### config.mk
export PLATFORM = asap7
export DESIGN_NAME = uart_rx_core_flat
export DESIGN_NICKNAME = d
export VERILOG_FILES = /design/src/rtl/uart_pkg.sv /design/src/rtl/uart_rx_core_if.sv /design/src/rtl/rx_sync_fifo.sv /design/src/rtl/uart_rx_core.sv /design/src/flat_wrapper.sv
export SDC_FILE = /design/constraint.sdc
export NUM_CORES = 1
export LEC_CHECK = 0
export ABC_AREA = 1
export ABC_CLOCK_PERIOD_IN_PS = 187
export BUFFER_PORTS_ARGS = -buffer_cell BUFx2_ASAP7_75t_R
export CAP_MARGIN = 20
export CORE_MARGIN = 1.2
export CORE_UTILIZATION = 50
export CORNER = BC
export CTS_BUF_LIST = BUFx4_ASAP7_75t_R
export DETAILED_ROUTE_END_ITERATION = 6
export GPL_TIMING_DRIVEN = 0
export PLACE_DENSITY = 0.75
export SYNTH_ARGS = -nofsm -noshare
export SYNTH_HDL_FRONTEND = slang
export SYNTH_SLANG_ARGS = --single-unit
### constraint.sdc
# times in ps, capacitances in fF
create_clock -name BCLK -period 187 [get_ports BCLK]
set_input_delay 9.35 -clock BCLK [delete_from_list [all_inputs] [get_ports BCLK]]
set_output_delay 9.35 -clock BCLK [all_outputs]
set_load 2 [all_outputs]
### src/rtl/uart_pkg.sv
// Shared types and default frame constants for the UART receive path.
package uart_pkg;

  typedef enum logic [1:0] {
    IDLE  = 2'd0,
    START = 2'd1,
    DATA  = 2'd2,
    STOP  = 2'd3
  } rx_state_t;

  localparam int OVERSAMPLE = 16;
  localparam int DATA_WIDTH = 8;

endpackage

### src/rtl/uart_rx_core_if.sv
// Host-side read port of the UART receiver: pop handshake, head word and status flags.
interface uart_rx_core_if #(
  parameter int DATA_WIDTH = uart_pkg::DATA_WIDTH
) ();

  logic                  rd_uart;
  logic [DATA_WIDTH-1:0] R_data;
  logic                  rx_empty;
  logic                  rx_full;
  logic                  frame_err;
  logic                  overrun;

  modport master (
    output rd_uart,
    input  R_data, rx_empty, rx_full, frame_err, overrun
  );

  modport slave (
    input  rd_uart,
    output R_data, rx_empty, rx_full, frame_err, overrun
  );

endinterface

### src/rtl/rx_sync_fifo.sv
// Single-clock show-ahead FIFO; the head word is presented combinationally and reads 0 when empty.
module rx_sync_fifo #(
  parameter int DATA_WIDTH = 8,
  parameter int FIFO_DEPTH = 4
) (
  input  logic                  clk,
  input  logic                  rst_n,
  input  logic                  wr_en,
  input  logic [DATA_WIDTH-1:0] wr_data,
  input  logic                  rd_en,
  output logic [DATA_WIDTH-1:0] rd_data,
  output logic                  empty,
  output logic                  full
);
  import uart_pkg::*;

  localparam int AW = $clog2(FIFO_DEPTH);
  localparam int PW = AW + 1;

  logic [PW-1:0]         wptr_q, wptr_d;
  logic [PW-1:0]         rptr_q, rptr_d;
  logic [DATA_WIDTH-1:0] mem_q [FIFO_DEPTH];
  logic [DATA_WIDTH-1:0] mem_d [FIFO_DEPTH];
  logic                  rd_ok;
  logic                  wr_ok;

  // Extra pointer MSB separates full (MSBs differ) from empty (MSBs equal).
  assign empty = (wptr_q == rptr_q);
  assign full  = (wptr_q[AW] != rptr_q[AW]) && (wptr_q[AW-1:0] == rptr_q[AW-1:0]);

  assign rd_ok = rd_en & ~empty;
  assign wr_ok = wr_en & (~full | rd_ok);

  assign rd_data = empty ? '0 : mem_q[rptr_q[AW-1:0]];

  always_comb begin
    wptr_d = wptr_q + PW'(wr_ok);
    rptr_d = rptr_q + PW'(rd_ok);
    mem_d  = mem_q;
    if (wr_ok) begin
      mem_d[wptr_q[AW-1:0]] = wr_data;
    end
  end

  always_ff @(posedge clk or negedge rst_n) begin
    if (!rst_n) begin
      wptr_q <= '0;
      rptr_q <= '0;
    end else begin
      wptr_q <= wptr_d;
      rptr_q <= rptr_d;
    end
  end

  always_ff @(posedge clk) begin
    mem_q <= mem_d;
  end

endmodule

### src/rtl/uart_rx_core.sv
// UART receiver: rx synchronizer, oversample tick generator, frame FSM and receive FIFO.
module uart_rx_core #(
  parameter int OVERSAMPLE = uart_pkg::OVERSAMPLE,
  parameter int DATA_WIDTH = uart_pkg::DATA_WIDTH,
  parameter int DIVISOR    = 27,
  parameter int FIFO_DEPTH = 4
) (
  input  logic          BCLK,
  input  logic          reset,
  input  logic          rx,
  uart_rx_core_if.slave host
);
  import uart_pkg::*;

  localparam int SW = $clog2(OVERSAMPLE);
  localparam int NW = (DATA_WIDTH > 1) ? $clog2(DATA_WIDTH) : 1;
  localparam int DW = (DIVISOR > 1) ? $clog2(DIVISOR) : 1;

  localparam logic [SW-1:0] S_MID    = SW'(OVERSAMPLE / 2 - 1);
  localparam logic [SW-1:0] S_LAST   = SW'(OVERSAMPLE - 1);
  localparam logic [NW-1:0] N_LAST   = NW'(DATA_WIDTH - 1);
  localparam logic [DW-1:0] DIV_LAST = DW'(DIVISOR - 1);

  logic                  meta_q, meta_d;
  logic                  rxs_q, rxs_d;
  logic                  rxs_prev_q, rxs_prev_d;
  logic [DW-1:0]         div_q, div_d;
  logic                  tick;
  rx_state_t             state_q, state_d;
  logic [SW-1:0]         s_q, s_d;
  logic [NW-1:0]         n_q, n_d;
  logic [DATA_WIDTH-1:0] sr_q, sr_d;
  logic                  frame_err_q, frame_err_d;
  logic                  overrun_q, overrun_d;
  logic                  fall;
  logic                  stop_done;
  logic                  push;
  logic                  pop;
  logic                  fifo_empty;
  logic                  fifo_full;
  logic [DATA_WIDTH-1:0] fifo_data;

  always_comb begin
    meta_d     = rx;
    rxs_d      = meta_q;
    rxs_prev_d = rxs_q;
  end

  assign fall = rxs_prev_q & ~rxs_q;
  assign tick = (div_q == DIV_LAST);

  // Held at zero while idle so the first tick lands exactly DIVISOR cycles after the start edge.
  always_comb begin
    div_d = '0;
    if (state_q != IDLE) begin
      div_d = tick ? '0 : div_q + 1'b1;
    end
  end

  always_ff @(posedge BCLK or negedge reset) begin
    if (!reset) begin
      state_q <= IDLE;
    end else begin
      state_q <= state_d;
    end
  end

  always_comb begin
    state_d = state_q;
    s_d     = s_q;
    n_d     = n_q;
    sr_d    = sr_q;
    unique case (state_q)
      IDLE: begin
        if (fall) begin
          state_d = START;
          s_d     = '0;
        end
      end
      START: begin
        if (tick) begin
          if (s_q == S_MID) begin
            s_d     = '0;
            n_d     = '0;
            state_d = rxs_q ? IDLE : DATA;
          end else begin
            s_d = s_q + 1'b1;
          end
        end
      end
      DATA: begin
        if (tick) begin
          if (s_q == S_LAST) begin
            s_d  = '0;
            sr_d = {rxs_q, sr_q[DATA_WIDTH-1:1]};
            if (n_q == N_LAST) begin
              state_d = STOP;
            end else begin
              n_d = n_q + 1'b1;
            end
          end else begin
            s_d = s_q + 1'b1;
          end
        end
      end
      STOP: begin
        if (tick) begin
          if (s_q == S_LAST) begin
            s_d     = '0;
            state_d = IDLE;
          end else begin
            s_d = s_q + 1'b1;
          end
        end
      end
      default: state_d = IDLE;
    endcase
  end

  // A pop in the stop-sample cycle frees a slot, so a full FIFO still accepts the word.
  always_comb begin
    stop_done   = (state_q == STOP) && tick && (s_q == S_LAST);
    pop         = host.rd_uart & ~fifo_empty;
    push        = stop_done & rxs_q & (~fifo_full | pop);
    overrun_d   = stop_done & rxs_q & fifo_full & ~pop;
    frame_err_d = stop_done & ~rxs_q;
  end

  always_ff @(posedge BCLK or negedge reset) begin
    if (!reset) begin
      meta_q      <= 1'b1;
      rxs_q       <= 1'b1;
      rxs_prev_q  <= 1'b1;
      div_q       <= '0;
      s_q         <= '0;
      n_q         <= '0;
      frame_err_q <= 1'b0;
      overrun_q   <= 1'b0;
    end else begin
      meta_q      <= meta_d;
      rxs_q       <= rxs_d;
      rxs_prev_q  <= rxs_prev_d;
      div_q       <= div_d;
      s_q         <= s_d;
      n_q         <= n_d;
      frame_err_q <= frame_err_d;
      overrun_q   <= overrun_d;
    end
  end

  always_ff @(posedge BCLK) begin
    sr_q <= sr_d;
  end

  rx_sync_fifo #(
    .DATA_WIDTH (DATA_WIDTH),
    .FIFO_DEPTH (FIFO_DEPTH)
  ) u_fifo (
    .clk     (BCLK),
    .rst_n   (reset),
    .wr_en   (push),
    .wr_data (sr_q),
    .rd_en   (host.rd_uart),
    .rd_data (fifo_data),
    .empty   (fifo_empty),
    .full    (fifo_full)
  );

  assign host.R_data    = fifo_data;
  assign host.rx_empty  = fifo_empty;
  assign host.rx_full   = fifo_full;
  assign host.frame_err = frame_err_q;
  assign host.overrun   = overrun_q;

endmodule
### src/flat_wrapper.sv
// flat-port wrapper written by rule: the top's interface ports become plain ports
module uart_rx_core_flat import uart_pkg::*;
#(
  parameter int OVERSAMPLE = uart_pkg::OVERSAMPLE,
  parameter int DATA_WIDTH = uart_pkg::DATA_WIDTH,
  parameter int DIVISOR    = 27,
  parameter int FIFO_DEPTH = 4
)
  (BCLK, reset, rx, host_rd_uart, host_R_data, host_rx_empty, host_rx_full, host_frame_err, host_overrun);
  uart_rx_core_if #(.DATA_WIDTH(DATA_WIDTH)) host_i ();
  input  logic BCLK;
  input  logic reset;
  input  logic rx;
  input wire logic [$bits(host_i.rd_uart)-1:0] host_rd_uart;
  output wire logic [$bits(host_i.R_data)-1:0] host_R_data;
  output wire logic [$bits(host_i.rx_empty)-1:0] host_rx_empty;
  output wire logic [$bits(host_i.rx_full)-1:0] host_rx_full;
  output wire logic [$bits(host_i.frame_err)-1:0] host_frame_err;
  output wire logic [$bits(host_i.overrun)-1:0] host_overrun;
  assign host_i.rd_uart = host_rd_uart;
  assign host_R_data = host_i.R_data;
  assign host_rx_empty = host_i.rx_empty;
  assign host_rx_full = host_i.rx_full;
  assign host_frame_err = host_i.frame_err;
  assign host_overrun = host_i.overrun;
  uart_rx_core #(.OVERSAMPLE(OVERSAMPLE), .DATA_WIDTH(DATA_WIDTH), .DIVISOR(DIVISOR), .FIFO_DEPTH(FIFO_DEPTH)) u_core (.BCLK(BCLK), .reset(reset), .rx(rx), .host(host_i));
endmodule
==> results of run 1 <==
final cells by class:
type,instances,area (um^2)
multi-input cells,236,32.0
flip-flops and latches,65,21.1
well taps,74,2.16
inverters,73,3.41
tie cells,25,1.09
plain buffers,15,1.75
fillers,475,32.8
repair buffers,67,6.62
clock buffers,14,1.43
clock inverters,2,0.117
stage by stage:
stage / area, um^2 / util / TNS (ps)
6_report: 69.7 / 0.680 / -975
5_1_grt: 69.7 / 0.680 / -1345
4_1_cts: 65.7 / 0.641 / -854
3_5_place_dp: 58.2 / 0.567 / -1301
3_3_place_gp: 58.2 / 0.567 / -1140
2_1_floorplan: 54.9 / - / -566
path summary, 6_finish.rpt:
check,startpoint,end,slack (ps),cells after the start
setup / recovery,u_core.u_fifo.rptr_q[0],u_core.u_fifo.mem_q[10],-25,10
hold / removal,rx,u_core.meta_q,8,5
setup reg to reg,u_core.u_fifo.rptr_q[0],u_core.u_fifo.mem_q[10],-25,10
hold reg to reg,u_core.meta_q,u_core.rxs_prev_d,33,1
max in group asynchronous,reset,u_core.rxs_prev_q,136,4
min in group asynchronous,reset,u_core.s_q[1],8,4
repair_timing:
action,CTS,global route
gates cloned,4,0
hold buffers,7,0
gates resized for setup,52,34
endpoints found under the hold margin,26,0
setup buffers,27,14
endpoints found under the setup margin,60,62
pin swaps,16,20
power breakdown:
group / internal [W] / total, W / switching, W
clock: 0.000180 / 0.000366 / 0.000186
combinational: 0.000562 / 0.00105 / 0.000489
sequential: 0.000552 / 0.000590 / 0.0000379
Yosys cell counts (all sizes together):
| cell type | instances | area, um^2 |
|---|---|---|
| AND2 | 7 | 0.671 |
| AND3 | 7 | 0.627 |
| AND4 | 1 | 0.102 |
| AO21 | 20 | 1.75 |
| AOI21 | 27 | 3.15 |
| BUF | 15 | 1.62 |
| DFFASRHQN | 25 | 9.48 |
| DFFHQN | 40 | 11.7 |
| INV | 73 | 3.22 |
| NAND2 | 26 | 2.62 |
| NAND3 | 5 | 1.06 |
| NOR2 | 46 | 4.72 |
| NOR3 | 29 | 4.91 |
| OA21 | 41 | 4.18 |
| OAI21 | 14 | 1.63 |
| OR4 | 1 | 0.102 |
| TIEHI | 1 | 0.0437 |
| XNOR2 | 2 | 0.321 |
| XOR2 | 10 | 1.60 |
per-layer routing:
layer,up-vias,share of wire
M1,1384,-
M2,1963,0.36
M3,122,0.56
M4,27,0.057
M5,0,0.023
M6,0,0
M7,-,0
state kept, by name, indices dropped and copies added, names as in the netlist:
| name | flops |
|---|---|
| u_core.rxs_prev_q | 1 |
| u_core.u_fifo.rptr_q | 3 |
| u_core.u_fifo.mem_q | 32 |
| u_core.sr_q | 8 |
| u_core.div_q | 5 |
| u_core.state_q | 2 |
| u_core.host.overrun | 1 |
| u_core.u_fifo.wptr_q | 3 |
| u_core.n_q | 3 |
| u_core.meta_q | 1 |
| u_core.host.frame_err | 1 |
| u_core.rxs_prev_d | 1 |
| u_core.s_q | 4 |
cell families (layout without fill, tap and decap cells):
| kind of cell | Yosys count | after routing |
|---|---|---|
| compound gates | 102 | 102 |
| xor+xnor | 12 | 12 |
| buf+inv | 88 | 171 |
| flops | 65 | 65 |
| other cells | 1 | 25 |
| simple gates | 122 | 122 |
worst min-delay path, cell delays in order:
cell and delay, ps:
BUFx2 10, BUFx2 12, BUFx2 12, BUFx2 12, BUFx2 12
==> out/results.ini, run 1 <==
[floorplan]
dieArea_um2 = 162
num_rows = 37
io_pins = 16
die_h_um = 12.7
core-area_um2 = 102
initial_core_util = 0.522
die_x_um = 12.7

[route]
vias = 3496
antenna_left = 0
drt-total-wl_um = 980
wl_m4_um = 56
wl_per_cell_um = 1.72
wl_m3_um = 547
drt_first_pass_iters = 4
drt_iter0_drc = 49
drc = 0
wl_m2_um = 353
viasPerCell = 6.12

[yosys]
synth_comb_area_leader = simple AND/OR/NAND/NOR gates
synthAdderAreaFrac = 0
syn_area_um2 = 53.5
synth_xor_area_frac = 0.0360
synth_compound_area_frac = 0.200
syn_inst = 390
yosys_warnings = 1
ys_seq_area_frac = 0.395
synth-simple-area-share = 0.277
synthDistinctLibCells = 29
syn_avg_cell_area_um2 = 0.137
synth_seq_cells = 65

[place]
routabilityCongestion = 0.540
io_buffers = 15
dp_cells = 503
dpl.hpwl_um = 638
pre_cts_slack_ps = -41.0

[worst_setup_path]
cp_common_cell = BUFx6f
critPathBufInv = 3
slowest_delay_ps = 43
critical_path_class = flop to flop
required_ps = 224
worst_path_max_delay_cell = DFFASRHQNx1
cp.arrival_ps = 249
cp-start-kind = flop
cp_cell_sequence = BUFx6f, XOR2x2, NOR2x2, BUFx3, AND2x4, NAND2x2, NAND3x2, BUFx6f, NOR3x1, NOR2x1
end_kind = flop
cp_max_fo = 6
crit_family = simple AND/OR/NAND/NOR gates

[final_layout]
fin_cells = 571
area_growth_pct = 30.4
fin_nets = 496
final_cell_mix = 61 x INVx1, 45 x BUFx3, 41 x OA21x2
n_antenna_cell = 0
final_common_cell = INVx1
layout-drive-gt1-share = 0.481

[global_routing]
track_usage = 0.0753
grt_pass1_wl_mm = 1.58
grt-busiest-layer = M3
use_m4 = 0.0190
overflow = 0
use_m3 = 0.166
grt_max_degree = 26
grt_util_m2 = 0.154
grt_pass1_vias = 3404

[cts]
cts_tree = done
cts_buffer_depth = 2
h-tree-depth = 3
clkSlewWorstSetupHoldPaths_ps = 16
cts_root_buf = BUFx4
clk_latency_ps = 47
clock_sinks = 65
numCtsBuffers = 9

[power_and_ir_drop]
ir_drop_mv = 9.81
power_w = 0.00201
power_density_mw_per_mm2 = 28800
p_leak_nw = 43.8

[timing]
fin_skew_ps = 3.09
worstMarginPinSlew_ps = 84.9
finalMaxSlewViolations = 0
rsz0062_at_grt = yes
finalSetupViolations = 61
timing.hold.ws_ps = 7.77
fin_crit_ps = 212
fmax_ghz = 4.72
worst_slack_ps = -24.8
hold_viol = 0
relSlewSlack = 0.735
min_period_over_period = 1.13

[hold_path]
hold_class = primary input to flop

[flow_run]
max_cap_violations = 0

[outcome]
run_status = finished, violations left
violations = negative setup slack

(Power assumes the default switching activity.)
==> run 2: changes to the inputs <==
CORE_UTILIZATION = 57   (was 50)
PLACE_DENSITY = 0.83   (was 0.75)
SKIP_CTS_REPAIR_TIMING = 1   (was default)
==> out/results.ini, run 2 (synthesized netlist as in run 1, its figures left out) <==
[outcome]
run_status = finished, violations left
violations = negative setup slack

[timing]
worst_slack_ps = -22.5
finalMaxSlewViolations = 0
finalSetupViolations = 59
worstMarginPinSlew_ps = 85.1
rsz0062_at_grt = yes
relSlewSlack = 0.734
hold_viol = 0
fin_skew_ps = 2.78
min_period_over_period = 1.12
fmax_ghz = 4.77
fin_crit_ps = 210

[worst_setup_path]
path_depth = 7
cp-start-kind = flop
critical_path_class = flop to output port
worst_path_max_delay_cell = DFFASRHQNx1
cp_max_fo = 8
slowest_delay_ps = 44
critPathBufInv = 3
crit_family = flip-flops
cp.arrival_ps = 200
cp_cell_sequence = BUFx6f, XOR2x2, NOR2x2, AND2x4, INVx5, OA21x2, BUFx3
end_kind = output port
worst-r2r-cell-count = 10
required_ps = 178

[cts]
clk_latency_ps = 46
cts_root_buf = BUFx4
cts_tree = done
h-tree-depth = 3
numCtsBuffers = 9
cts_buffer_depth = 2
clock_sinks = 65
clkSlewWorstSetupHoldPaths_ps = 16

[route]
drc = 0
drt_first_pass_iters = 2
wl_per_cell_um = 1.58
wl_m2_um = 344
vias = 3434
wl_m3_um = 466
viasPerCell = 6.14
drt_iter0_drc = 82
drt-total-wl_um = 883
wl_m4_um = 56
antenna_left = 0

[final_layout]
final_util = 0.715
biggestRegsByFlops = u_core.u_fifo.mem_q x32, u_core.sr_q x8, u_core.div_q x5
largest_reg_flops = 32
multi_input_area_um2 = 28.9
regMostFlops = u_core.u_fifo.mem_q
fin_cells = 559
n_antenna_cell = 0
final_cell_mix = 67 x INVx1, 44 x BUFx3, 41 x OA21x2
fill_cells = 426
final_common_cell = INVx1
layout-drive-gt1-share = 0.401
regArea_um2 = 21.1
area_growth_pct = 21.5
fin_nets = 488

[floorplan]
die_x_um = 12.1
core-area_um2 = 90.8
die_h_um = 12.1
dieArea_um2 = 146
num_rows = 35
initial_core_util = 0.589
io_pins = 16

[flow_run]
max_cap_violations = 0

[place]
io_buffers = 15
routabilityCongestion = 0.578
dp_cells = 499
dpl.hpwl_um = 640

[global_routing]
grt_pass1_wl_mm = 1.38
grt_max_degree = 26
track_usage = 0.0715
grt_pass1_vias = 3071
overflow = 0

[power_and_ir_drop]
power_density_mw_per_mm2 = 28900
p_leak_nw = 40.5
ir_drop_mv = 9.25

[hold_path]
hold_path_depth = 4
hold_class = primary input to flop

[run 2: path summary, 6_finish.rpt]
kind | startpoint | endpoint | slack (ps)
min in group asynchronous | reset | u_core.s_q[2] | 8
max in group asynchronous | reset | u_core.rxs_prev_q | 136
max | u_core.u_fifo.rptr_q[0] | host_R_data[7] | -23
min | host_rd_uart | u_core.u_fifo.rptr_q[0] | 3
max reg2reg | u_core.u_fifo.rptr_q[0] | u_core.u_fifo.mem_q[28] | -22
min reg2reg | u_core.meta_q | u_core.rxs_prev_d | 32
[run 2: power by group]
| group | internal, W | switching (W) | total (W) |
|---|---|---|---|
| combinational | 0.000492 | 0.000443 | 0.000934 |
| clock | 0.000160 | 0.000188 | 0.000348 |
| sequential | 0.000552 | 0.0000443 | 0.000596 |
| total | 0.00120 | 0.000675 | 0.00188 |
[run 2: metrics by stage]
stage / worst slack, ps / instance area [um^2] / hold slack, ps / total power (W) / TNS (ps)
2_1_floorplan: -22.4 / 54.9 / -16.4 / 0.00129 / -566
3_3_place_gp: -34.6 / 58.0 / 10.5 / 0.00141 / -1079
3_5_place_dp: -37.3 / 58.0 / 10.8 / 0.00142 / -1205
4_1_cts: -51.2 / 59.5 / -38.8 / 0.00175 / -1561
5_1_grt: -31.2 / 65.0 / 2.66 / 0.00194 / -1314
6_report: -22.5 / 65.0 / 2.79 / 0.00188 / -908
[run 2: cell type report]
type	instances	share of cell area
clock buffer	12	0.0189
tie	25	0.0168
buffer	15	0.0269
clock inverter	4	0.00382
tap	70	0.0314
sequential	65	0.325
multi-input combinational	236	0.445
timing repair buffer	59	0.0803
inverter	73	0.0514
[run 2: layer usage]
metal  share of wire  up-vias  GRT usage
M4             0.063       18     0.0151
M7                 0        -          0
M5             0.017        0     0.0244
M1                 -     1386          -
M2              0.39     1893      0.167
M3              0.53      137      0.143
M6                 0        0          0
[run 2: worst reg2reg max path: stages, from the launching register on]
cell,delay (ps)
DFFASRHQNx1,44
BUFx6f,17
XOR2x2,22
NOR2x2,9
BUFx3,14
AND2x4,15
NAND2x2,11
NAND3x2,22
BUFx12f,21
NOR3x1,18
NOR2x2,9
==> run 3: changes to the inputs <==
HOLD_SLACK_MARGIN = 8.0   (was default)
==> out/results.ini, run 3 (synthesized netlist as in run 1, its figures left out) <==
[flow_run]
max_cap_violations = 0

[route]
drt_first_pass_iters = 2
antenna_left = 0
drt-total-wl_um = 882
vias = 3423
drt_iter0_drc = 83
viasPerCell = 6.09
wl_per_cell_um = 1.57
drc = 0

[worst_setup_path]
crit_family = flip-flops
required_ps = 178
cp_cell_sequence = BUFx6f, XOR2x2, NOR2x2, AND2x4, INVx5, OA21x2, BUFx3
cp.arrival_ps = 200
cp-start-kind = flop
worst_path_max_delay_cell = DFFASRHQNx1
critical_path_class = flop to output port
critPathBufInv = 3
cp_max_fo = 8
end_kind = output port
r2r_setup_slack_ps = -22
slowest_delay_ps = 44

[global_routing]
grt_max_degree = 26
overflow = 0
track_usage = 0.0715
grt_pass1_wl_mm = 1.38
grt_pass1_vias = 3071

[timing]
worstMarginPinSlew_ps = 82.3
rsz0062_at_grt = yes
fmax_ghz = 4.77
min_period_over_period = 1.12
fin_skew_ps = 2.72
fin_crit_ps = 209
finalMaxSlewViolations = 0
hold_viol = 0
finalSetupViolations = 58
worst_slack_ps = -22.4
relSlewSlack = 0.743

[outcome]
violations = negative setup slack
run_status = finished, violations left

[place]
dpl.hpwl_um = 640
place_area_um2 = 58.0
io_buffers = 15
dp_cells = 499
pre_cts_slack_ps = -37.3
routabilityCongestion = 0.578

[hold_path]
hold_class = primary input to flop

[power_and_ir_drop]
power_w = 0.00188
p_leak_nw = 40.6
ir_drop_mv = 9.25
power_density_mw_per_mm2 = 28800

[cts]
clock_sinks = 65
clk_latency_ps = 46
numCtsBuffers = 9
h-tree-depth = 3
cts_root_buf = BUFx4
cts_buffer_depth = 2
cts_tree = done
clkSlewWorstSetupHoldPaths_ps = 16

[final_layout]
multi_input_area_um2 = 28.9
final_area_um2 = 65.2
final_cell_mix = 67 x INVx1, 44 x BUFx3, 41 x OA21x2
biggestRegsByFlops = u_core.u_fifo.mem_q x32, u_core.sr_q x8, u_core.div_q x5
layout-drive-gt1-share = 0.404
regArea_um2 = 21.1
regMostFlops = u_core.u_fifo.mem_q
fill_cells = 422
fin_cells = 562
final_common_cell = INVx1
largest_reg_flops = 32
n_antenna_cell = 0
area_growth_pct = 21.9
fin_nets = 491

[floorplan]
io_pins = 16
initial_core_util = 0.589
dieArea_um2 = 146
die_h_um = 12.1
die_x_um = 12.1
core-area_um2 = 90.8
num_rows = 35

[run 3: changes by cell type in the layout (fill, tap and decap cells not counted)]
| cell | delta |
|---|---|
| BUFx2 | +3 |
[run 3: worst register-to-register path, stage by stage, from the launching register on]
cell	delay (ps)
DFFASRHQNx1	44
BUFx6f	17
XOR2x2	22
NOR2x2	9
BUFx3	14
AND2x4	15
NAND2x2	11
NAND3x2	22
BUFx12f	21
NOR3x1	17
NOR2x2	9
[run 3: power by group]
| group | internal, W | switching, W |
|---|---|---|
| Sequential | 0.000552 | 0.0000443 |
| Clock | 0.000160 | 0.000188 |
| Combinational | 0.000493 | 0.000443 |
| Total | 0.00120 | 0.000675 |
[run 3: cell type report]
cell class | count | area share
Buffer | 15 | 0.0268
Tie cell | 25 | 0.0168
Multi-Input combinational cell | 236 | 0.444
Inverter | 73 | 0.0512
Clock inverter | 4 | 0.00380
Timing Repair Buffer | 62 | 0.0834
Sequential cell | 65 | 0.324
Tap cell | 70 | 0.0313
Clock buffer | 12 | 0.0188
[run 3: final timing paths]
check                                              from                 endpoint  cells past startpoint
max in group asynchronous                         reset        u_core.rxs_prev_q                      5
worst min-delay path                       host_rd_uart  u_core.u_fifo.rptr_q[0]                      5
worst min register to register            u_core.meta_q        u_core.rxs_prev_d                      1
worst max-delay path            u_core.u_fifo.rptr_q[0]           host_R_data[7]                      7
min in group asynchronous                         reset            u_core.s_q[2]                      5
worst max register to register  u_core.u_fifo.rptr_q[0]  u_core.u_fifo.mem_q[28]                     10
[run 3: metrics by stage]
stage / utilization / setup TNS [ps] / hold slack [ps]
after global routing: 0.718 / -1314 / 14.8
after CTS: 0.655 / -1561 / -38.8
final: 0.718 / -893 / 14.4
after floorplan: - / -566 / -16.4
after detailed placement: 0.639 / -1205 / 10.8
after global placement: 0.639 / -1079 / 10.5
[run 3: metal layers]
metal	wire (um)	share of wire	up-vias	global-route usage
M6	0	0	0	0
M1	-	-	1392	-
M4	54	0.061	17	0.0151
M3	463	0.52	130	0.143
M5	16	0.018	0	0.0244
M2	347	0.39	1884	0.167
M7	0	0	-	0
